## src/rtl/eindopdracht_nios2_qsys_0_oci_dct_packer.sv

```systemverilog
// Packs 2-bit OCI trace items into 30-bit words of up to 15 items and hands
// them to the trace consumer through a one-entry valid/ready output register.
module eindopdracht_nios2_qsys_0_oci_dct_packer (
   input  logic        clk,
   input  logic        reset_n,
   input  logic        item_valid,
   input  logic [1:0]  item_data,
   output logic        item_ready,
   input  logic        flush,
   output logic        dct_valid,
   output logic [29:0] dct_buffer,
   output logic [3:0]  dct_count,
   input  logic        dct_ready,
   input  logic        test_ending,
   output logic        test_has_ended,
   output logic [1:0]  dbg_state
);

   localparam int ITEM_W = 2;
   localparam int ITEMS  = 15;
   localparam logic [3:0] FULL_CNT = 4'(ITEMS);

   // Handshakes: an item moves when item_valid && item_ready, a word moves when
   // dct_valid && dct_ready; a presented word stays stable until it is taken.
   typedef enum logic [1:0] {
      ST_RUN   = 2'd0,
      ST_DRAIN = 2'd1,
      ST_ENDED = 2'd2
   } state_t;

   state_t      state_q, state_d;
   logic [29:0] acc_q, acc_d;
   logic [3:0]  acc_cnt_q, acc_cnt_d;
   logic        out_valid_q, out_valid_d;
   logic [29:0] out_buf_q, out_buf_d;
   logic [3:0]  out_cnt_q, out_cnt_d;
   logic        flush_pend_q, flush_pend_d;

   logic        out_free;
   logic        xfer;
   logic        accept;
   logic [3:0]  slot;

   always_comb begin
      out_free   = !out_valid_q || dct_ready;
      xfer       = out_free && ((acc_cnt_q == FULL_CNT) ||
                                (flush_pend_q && (acc_cnt_q != 4'd0)));
      item_ready = reset_n && (state_q == ST_RUN) &&
                   ((acc_cnt_q != FULL_CNT) || out_free);
      accept     = item_valid && item_ready;
      // A transfer empties the accumulator first, so a same-cycle item lands in slot 0.
      slot       = xfer ? 4'd0 : acc_cnt_q;

      acc_d     = acc_q;
      acc_cnt_d = acc_cnt_q;
      if (xfer) begin
         acc_d     = '0;
         acc_cnt_d = 4'd0;
      end
      if (accept) begin
         acc_d[{slot, 1'b0} +: ITEM_W] = item_data;
         acc_cnt_d                     = slot + 4'd1;
      end

      out_valid_d = out_valid_q;
      out_buf_d   = out_buf_q;
      out_cnt_d   = out_cnt_q;
      if (xfer) begin
         out_valid_d = 1'b1;
         out_buf_d   = acc_q;
         out_cnt_d   = acc_cnt_q;
      end else if (out_valid_q && dct_ready) begin
         out_valid_d = 1'b0;
      end

      // An empty flush with no incoming item has nothing to emit and is dropped.
      flush_pend_d = flush_pend_q;
      if (xfer) begin
         flush_pend_d = 1'b0;
      end else if ((state_q == ST_RUN) && flush) begin
         flush_pend_d = (acc_cnt_q != 4'd0) || accept;
      end
      if ((state_q == ST_RUN) && test_ending) begin
         flush_pend_d = 1'b1;
      end

      state_d = state_q;
      case (state_q)
         ST_RUN: begin
            if (test_ending) begin
               state_d = ST_DRAIN;
            end
         end
         ST_DRAIN: begin
            if ((acc_cnt_q == 4'd0) && !out_valid_q) begin
               state_d = ST_ENDED;
            end
         end
         ST_ENDED: begin
            state_d = ST_ENDED;
         end
         default: begin
            state_d = ST_RUN;
         end
      endcase
   end

   always_ff @(posedge clk) begin
      if (!reset_n) begin
         state_q      <= ST_RUN;
         acc_q        <= '0;
         acc_cnt_q    <= 4'd0;
         out_valid_q  <= 1'b0;
         out_buf_q    <= '0;
         out_cnt_q    <= 4'd0;
         flush_pend_q <= 1'b0;
      end else begin
         state_q      <= state_d;
         acc_q        <= acc_d;
         acc_cnt_q    <= acc_cnt_d;
         out_valid_q  <= out_valid_d;
         out_buf_q    <= out_buf_d;
         out_cnt_q    <= out_cnt_d;
         flush_pend_q <= flush_pend_d;
      end
   end

   assign dct_valid      = out_valid_q;
   assign dct_buffer     = out_buf_q;
   assign dct_count      = out_cnt_q;
   assign test_has_ended = (state_q == ST_ENDED);
   assign dbg_state      = state_q;

endmodule
```

## config.mk

```make
export PLATFORM = asap7
export DESIGN_NAME = eindopdracht_nios2_qsys_0_oci_dct_packer
export DESIGN_NICKNAME = d
export VERILOG_FILES = /design/src/rtl/eindopdracht_nios2_qsys_0_oci_dct_packer.sv
export SDC_FILE = /design/constraint.sdc
export NUM_CORES = 1
export LEC_CHECK = 0
export BUFFER_PORTS_ARGS = -buffer_cell BUFx2_ASAP7_75t_R
export CORE_MARGIN = 0.75
export CORE_UTILIZATION = 50
export CORNER = TC
export CTS_BUF_LIST = BUFx4_ASAP7_75t_R
export DETAILED_ROUTE_END_ITERATION = 12
export PLACE_DENSITY = 0.78
export SYNTH_ARGS = -nofsm -noshare
export SYNTH_HDL_FRONTEND = slang
export SYNTH_SLANG_ARGS = --single-unit
export TNS_END_PERCENT = 5
```

## constraint.sdc

```tcl
# times in ps, capacitances in fF
create_clock -name clk -period 330 [get_ports clk]
set_input_delay 33 -clock clk [delete_from_list [all_inputs] [get_ports clk]]
set_output_delay 33 -clock clk [all_outputs]
set_load 1 [all_outputs]
```

==> results.txt, run 1 <==
----------------------------------------------------
[Status]
  Status ... complete, no violations

[Floorplanning]
  Height of the die ... 11.7 µm
  Overall die area ... 136 µm²
  Placement row count ... 37
  Placeable core region ... 101 µm²
  I/O pin cnt ... 47
  Initial core utilization ... 51.1%
  Die W ... 11.7 µm

[Synthesis]
  Number of different library cells in the post-synthesis netlist ... 29
  Ys async rst share ... 0%
  Leading cell type by number of instances after synthesis ... INVx1
  Synth cell count leaders ... INVx1 (73), DFFHQNx1 (72), OA211x2 (42), NAND2x1 (39), AND3x1 (32)
  Warning count from the yosys run ... 1
  Most area-hungry cell type in the Yosys netlist ... DFFHQNx1
  Register area share after synthesis ... 40.7%
  Synthesized instance count ... 408
  Syn Nets ... 416
  Share of the synthesized area in the top cell type ... 40.7%
  Primary flip-flop cell chosen by synthesis mapping ... DFFHQNx1
  Leading cell types by total area after synthesis ... DFFHQNx1 (41%), OA211x2 (9.5%), NAND2x1 (6.6%)
  Netlist area before placement ... 51.6 µm²
  Mean instance size in the synthesized netlist ... 0.126 µm²
  Number of register bits inferred by synthesis ... 72

[Layout]
  Count of inserted antenna diode cells ... 0
  Final cell count without fillers ... 520
  Relative area change from synthesis to final layout ... 9.02%
  Net count, final ... 451
  Fraction of layout cells with a size suffix above 1 ... 37.2%
  Number of filler instances in the final layout ... 548
  Final core utilization ... 55.7%
  Final instance area ... 56.2 µm²

[STA]
  Actual transition at the worst max-transition pin ... 145 ps
  Minimum period implied by the final worst setup slack ... 304 ps
  Worst hold slack ... 5.74 ps
  Setup Viol. Count Final ... 0
  Final Max Tran Viols ... 0
  Final number of hold-violating endpoints ... 0
  Unrepaired setup endpoints after global routing ... no
  Final setup TNS ... 0 ps
  Period utilisation layout ... 92.1%
  Worst path setup slack after routing ... 26.0 ps
  Headroom to the max-slew limit ... 54.7%
  Worst clock skew ... 3.93 ps
  Maximum frequency from static timing analysis ... 3290 MHz

[Global route]
  Wire length of the first global-routing pass ... 1460 µm
  Total congestion overflow after global routing ... 0
  Total track usage ... 8.19%
  Via count of the first global-routing pass ... 3231
  Maximum number of pins on one net before global-route repair ... 70

[Place]
  Dpl ws ... 39.6 ps
  Cell total after placement ... 506
  Final weighted congestion in routability-driven placement ... 0.559
  DP Area ... 55.0 µm²
  Number of input and output port buffers inserted ... 46
  Detailed placement HPWL ... 615 µm

[Power and ir drop]
  Cell leakage power ... 55.4 nW
  Power density over the cells ... 8260 nW/µm²
  Share of power burned in registers ... 58.5%
  Worst voltage drop across the vdd grid ... 2950 µV
  Total Power Consumption ... 464 µW
  Sw frac ... 25.9%
  Power dissipated by switching net loads ... 120 µW
  Combinational cell fraction of total power ... 11.6%
  Cell-internal power ... 344 µW
  Share of total power in the clock network ... 29.9%

[Clock tree]
  Later-pin clock latency in the skew report ... 62 ps
  Hold buffers post-CTS ... 0
  Library cell used as clock root buffer ... BUFx4
  CTS HTree Levels ... 3
  TritonCTS Buffers ... 9
  Number of clock sinks seen by CTS ... 72
  CTS tree ... done
  Buffers inserted during post-CTS setup optimization ... 0
  Clock transition at the registers of the reported paths ... 22 ps
  Number of cells upsized or downsized after cts ... 0
  Buffers from clock root to sink, at most ... 2

[Min path]
  Type of the tightest min-delay check ... in -> reg
  Min-delay src ... test_ending

[Worst setup path]
  Startpoint of the worst-slack reg-to-reg timing path ... acc_cnt_q[3]
  Max FO, Critical Path ... 55
  Kind of critical path ... reg -> reg
  Critical path cell sequence ... AND4x2, OR4x1, BUFx6f, OA211x2, OA21x2
  Slowest cell delay on critical path ... 68 ps
  Data arrival time of the critical path ... 362 ps
  Crit path buffers/inverters ... 1
  Crit path max-delay family ... simple AND/OR/NAND/NOR gates
  Standard cell with the maximum stage delay on the critical path ... DFFHQNx1
  Sort of element at the end of the critical path ... register
  Startpoint type of the worst setup path ... register
  Required time reported for the critical path endpoint ... 388 ps
  Origin of the worst setup path ... acc_cnt_q[3]

[Drt]
  First-pass iteration count of the detailed router ... 4
  Total number of vias ... 3524
  Routed WL per cell ... 1.67 µm
  Post-Route WL ... 867 µm
  DRC violation count after routing ... 0
  Post-route ant nets ... 0
  Via density per instance ... 6.78
  Iteration-0 DRC Markers ... 155

[Run]
  Max-cap violation count ... 0

----------------------------------------------------
==> cells in the final DEF, fill, tap and decap left out <==
cell type and count:
BUFx4 9, OR3x1 3, NAND3x1 2, BUFx2 46
OR4x1 3, BUFx24 1, AOI21x1 17, AND4x2 2
BUFx6f 1, AND2x4 1, AOI211x1 2, NAND2x1 39
BUFx3 7, AO32x1 2, AND5x1 5, INVx4 1
DFFHQNx1 72, OA31x2 1, AND2x2 15, OR2x2 2
OAI21x1 1, OA211x2 42, AND4x1 14, OA221x2 1
AO21x2 5, AO21x1 7, NOR2x1 8, AND3x1 32
INVx1 73, AND5x2 2, OA21x2 26, INVx2 4
==> kinds of logic after synthesis <==
kind of cell	after synthesis	synth area share, %
buf+inv	104	12.6
compound gates	104	22.9
flops	72	40.7
simple gates	128	23.8
==> worst reg2reg max path: stages, from the launching register on <==
cell      delay (ps)
DFFHQNx1          68
AND4x2            36
OR4x1             54
BUFx6f            42
OA211x2           76
OA21x2            24
==> power groups by stage <==
stage	Sequential, mW	Clock, mW	Combinational [mW]
floorplan	0.282	0	0.0454
global placement	0.282	0	0.0534
detailed placement	0.282	0	0.0538
CTS	0.272	0.141	0.0541
global route	0.272	0.150	0.0571
finish	0.271	0.139	0.0541
==> layout make-up <==
cell class	count	area (µm²)	area share (%)
inverters	73	3.19	5.68
clock inverters	5	0.321	0.571
multi-input cells	232	24.1	42.8
flip-flops and latches	72	21.0	37.4
clock buffers	9	0.919	1.63
repair buffers	55	4.55	8.09
well taps	74	2.16	3.84
==> sequential cells by signal, indices dropped and copies added, names as in the netlist <==
signal	flops
dct_buffer	30
acc_q	30
acc_cnt_q	4
dbg_state	2
dct_count	4
dct_valid	1
flush_pend_q	1
==> path summary, 6_finish.rpt <==
kind / cells past startpoint / slack (ps) / endpoint
setup / recovery: 5 / 26 / acc_q[25]
hold / removal: 3 / 6 / dbg_state[0]
setup reg to reg: 5 / 26 / acc_q[25]
hold reg to reg: 2 / 69 / acc_q[0]
==> layer usage <==
metal | vias up | share of wire [%] | global-route usage [%] | wire (µm)
M6 | 0 | 0 | 0 | 0
M1 | 1442 | - | - | -
M3 | 196 | 48 | 14.9 | 412
M5 | 0 | 3.6 | 3.22 | 31
M2 | 1846 | 40 | 19.3 | 344
M7 | - | 0 | 0 | 0
M4 | 40 | 9.0 | 2.87 | 78
Note: power is estimated with default switching activity, not from simulation.
==> run 2, diff against run 1 <==
--- a/config.mk
+++ b/config.mk
@@ -5,13 +5,14 @@
 export SDC_FILE = /design/constraint.sdc
 export NUM_CORES = 1
 export LEC_CHECK = 0
+export ABC_AREA = 1
 export BUFFER_PORTS_ARGS = -buffer_cell BUFx2_ASAP7_75t_R
 export CORE_MARGIN = 0.75
 export CORE_UTILIZATION = 50
 export CORNER = TC
 export CTS_BUF_LIST = BUFx4_ASAP7_75t_R
 export DETAILED_ROUTE_END_ITERATION = 12
-export PLACE_DENSITY = 0.78
+export PLACE_DENSITY_LB_ADDON = 0.25
 export SYNTH_ARGS = -nofsm -noshare
 export SYNTH_HDL_FRONTEND = slang
 export SYNTH_SLANG_ARGS = --single-unit
==> results.txt, run 2 <==
----------------------------------------------------
[Status]
  Status ... complete, no violations

[Floorplanning]
  Placeable core region ... 106 µm² (+4.9%)
  Placement row count ... 38 (+2.7%)
  Height of the die ... 11.8 µm (+1.7%)
  Die W ... 11.8 µm (+1.7%)
  Initial core utilization ... 50.6% (-0.51 points)
  I/O pin cnt ... 47 (unchanged)
  Overall die area ... 140 µm² (+3.3%)

[Drt]
  Iteration-0 DRC Markers ... 82 (-47%)
  Routed WL per cell ... 1.70 µm (+2.3%)
  First-pass iteration count of the detailed router ... 4 (unchanged)
  Post-Route WL ... 965 µm (+11%)
  Total number of vias ... 3632 (+3.1%)
  Post-route ant nets ... 0 (unchanged)
  Via density per instance ... 6.42 (-5.3%)
  DRC violation count after routing ... 0 (unchanged)

[STA]
  Maximum frequency from static timing analysis ... 3140 MHz (-4.4%)
  Period utilisation layout ... 96.4% (+4.3 points)
  Setup Viol. Count Final ... 0 (unchanged)
  Unrepaired setup endpoints after global routing ... no
  Minimum period implied by the final worst setup slack ... 318 ps (+14.1 ps)
  Final number of hold-violating endpoints ... 0 (unchanged)
  Worst path setup slack after routing ... 11.9 ps (-14.1 ps)
  Final Max Tran Viols ... 0 (unchanged)
  Actual transition at the worst max-transition pin ... 123 ps (-21.9 ps)
  Headroom to the max-slew limit ... 61.5% (+6.8 points)
  Worst clock skew ... 3.56 ps (-0.373 ps)

[Synthesis]
  Netlist area before placement ... 53.5 µm² (+3.8%)
  Primary flip-flop cell chosen by synthesis mapping ... DFFHQNx1
  Mean instance size in the synthesized netlist ... 0.125 µm² (-0.77%)
  Share of the synthesized area in the top cell type ... 39.2% (-1.5 points)
  Ys async rst share ... 0% (unchanged)
  Number of register bits inferred by synthesis ... 72 (unchanged)
  Leading cell type by number of instances after synthesis ... DFFHQNx1
  Warning count from the yosys run ... 1 (unchanged)
  Synth cell count leaders ... DFFHQNx1 (72), INVx1 (60), AOI21x1 (58), AO21x1 (56), NOR2x1 (33)
  Syn Nets ... 435 (+4.6%)
  Number of different library cells in the post-synthesis netlist ... 29 (unchanged)
  Leading cell types by total area after synthesis ... DFFHQNx1 (39%), AOI21x1 (13%), AO21x1 (9.2%)
  Register area share after synthesis ... 39.2% (-1.5 points)
  Synthesized instance count ... 427 (+4.7%)
  Most area-hungry cell type in the Yosys netlist ... DFFHQNx1

[Clock tree]
  CTS HTree Levels ... 3 (unchanged)
  Library cell used as clock root buffer ... BUFx4
  Number of clock sinks seen by CTS ... 72 (unchanged)
  CTS tree ... done
  Later-pin clock latency in the skew report ... 62 ps (about the same)
  TritonCTS Buffers ... 9 (unchanged)
  Buffers from clock root to sink, at most ... 2 (unchanged)
  Clock transition at the registers of the reported paths ... 22 ps (about the same)

[Worst setup path]
  Max FO, Critical Path ... 14 (-75%)
  Kind of critical path ... reg -> reg
  Data arrival time of the critical path ... 365 ps (+3 ps)
  Startpoint type of the worst setup path ... register
  Required time reported for the critical path endpoint ... 377 ps (-11 ps)
  Sort of element at the end of the critical path ... register
  Cells on worst reg2reg path ... 10 (+5)

[Place]
  Detailed placement HPWL ... 701 µm (+14%)
  DP Area ... 58.8 µm² (+7.0%)
  Number of input and output port buffers inserted ... 46 (unchanged)
  Final weighted congestion in routability-driven placement ... 0.569 (+1.9%)
  Dpl ws ... 0.831 ps (-38.8 ps)

[Layout]
  Net count, final ... 494 (+9.5%)
  Fraction of layout cells with a size suffix above 1 ... 28.0% (-9.3 points)
  Count of inserted antenna diode cells ... 0 (unchanged)
  Relative area change from synthesis to final layout ... 14.5%
  Number of filler instances in the final layout ... 583 (+6.4%)
  Commonest non-fill, non-tap cell in the layout ... DFFHQNx1
  Leading cell types in the layout, fill and taps excluded ... DFFHQNx1 (72), INVx1 (58), AOI21x1 (58)
  Final instance area ... 61.3 µm² (+9.0%)

[Global route]
  Total track usage ... 8.76% (+0.57 points)
  Wire length of the first global-routing pass ... 1580 µm (+8.1%)
  Maximum number of pins on one net before global-route repair ... 35 (-50%)
  Via count of the first global-routing pass ... 3426 (+6.0%)
  Total congestion overflow after global routing ... 0 (unchanged)

[Run]
  Max-cap violation count ... 0 (unchanged)

[Power and ir drop]
  Total Power Consumption ... 517 µW (+11%)
  Power density over the cells ... 8440 nW/µm² (+2.1%)
  Cell leakage power ... 56.5 nW (+2.0%)
  Worst voltage drop across the vdd grid ... 3270 µV (+11%)

[Min path]
  Hold path cells ... 3 (unchanged)
  Type of the tightest min-delay check ... in -> reg

----------------------------------------------------
run 2: changes by cell type in the layout (fill, tap and decap cells not counted), sizes merged, moves of 18 or more:
cell,previous run,this run
AND3,32,13
AOI21,17,58
AO21,12,56
BUF,64,82
NOR2,8,35
OA211,42,1
run 2: timing repair:
| action | in CTS | in global routing |
|---|---|---|
| gates resized for setup | 0 | 1 |
| gates cloned | 0 | 2 |
| setup buffers | 1 | 5 |
| pin swaps | 0 | 4 |
| endpoints found under the setup margin | 7 | 19 |
| hold buffers | 0 | 1 |
| endpoints found under the hold margin | 0 | 1 |
run 2: metrics by stage:
stage / TNS, ps / utilization [%] / std cells / hold WS [ps]
global route: 0 / 57.9 / 566 / 3.74
detailed placement: 0 / 55.6 / 542 / 53.0
CTS: 0 / 56.9 / 558 / 1.33
floorplan: -0.913 / - / 427 / 42.7
global placement: 0 / 55.6 / 542 / 52.6
finish: 0 / 57.9 / 566 / 6.21
run 2: critical path, cell delays in order (launching register included):
cell      delay, ps
DFFHQNx1         73
NOR2x2           26
NAND3x2          21
AOI21x1          14
BUFx6f           28
NOR2x2           19
INVx2            16
XOR2x2           48
AND2x2           29
NAND2x1          11
AOI21x1          12
run 2: path summary, 6_finish.rpt:
kind | startpoint | end | slack (ps)
worst max-delay path | acc_cnt_q[1] | acc_q[22] | 12
worst min-delay path | dct_ready | dct_valid | 6
worst max register to register | acc_cnt_q[1] | acc_q[22] | 12
worst min register to register | dct_buffer[18] | dct_buffer[18] | 52
run 2: power by group:
part | leakage, nW | internal [mW] | switching (mW)
Combinational | 39.2 | 0.0377 | 0.0530
Sequential | 15.8 | 0.273 | 0.00719
Clock | 1.48 | 0.0586 | 0.0878
run 2: metal layers:
layer  routed length [µm]  share of wire [%]  vias up  track usage, %
M1                      -                  -     1512               -
M2                    407                 42     1911            20.9
M3                    449                 47      177            16.5
M4                     75                7.8       32            2.41
M5                     32                3.3        0            3.35
M6                      0                  0        0               0
M7                      0                  0        -               0
run 2: final cells by class:
type / instances / area (µm²) / area share [%]
Multi-Input combinational cell: 267 / 28.1 / 45.8
Sequential cell: 72 / 21.0 / 34.3
Timing Repair Buffer: 72 / 5.79 / 9.45
Inverter: 64 / 2.90 / 4.73
Tap cell: 76 / 2.22 / 3.62
Clock buffer: 10 / 1.02 / 1.67
Clock inverter: 5 / 0.306 / 0.500
run 2: cells by family (layout without fill, tap and decap cells):
logic type	after synthesis	count (layout)	synth area share, %
flip-flops	72	72	39.2
AO/OA/AOI/OAI	153	153	30.0
AND/OR/NAND/NOR	108	108	20.3
buffers and inverters	90	151	9.29
XOR/XNOR	4	6	1.20
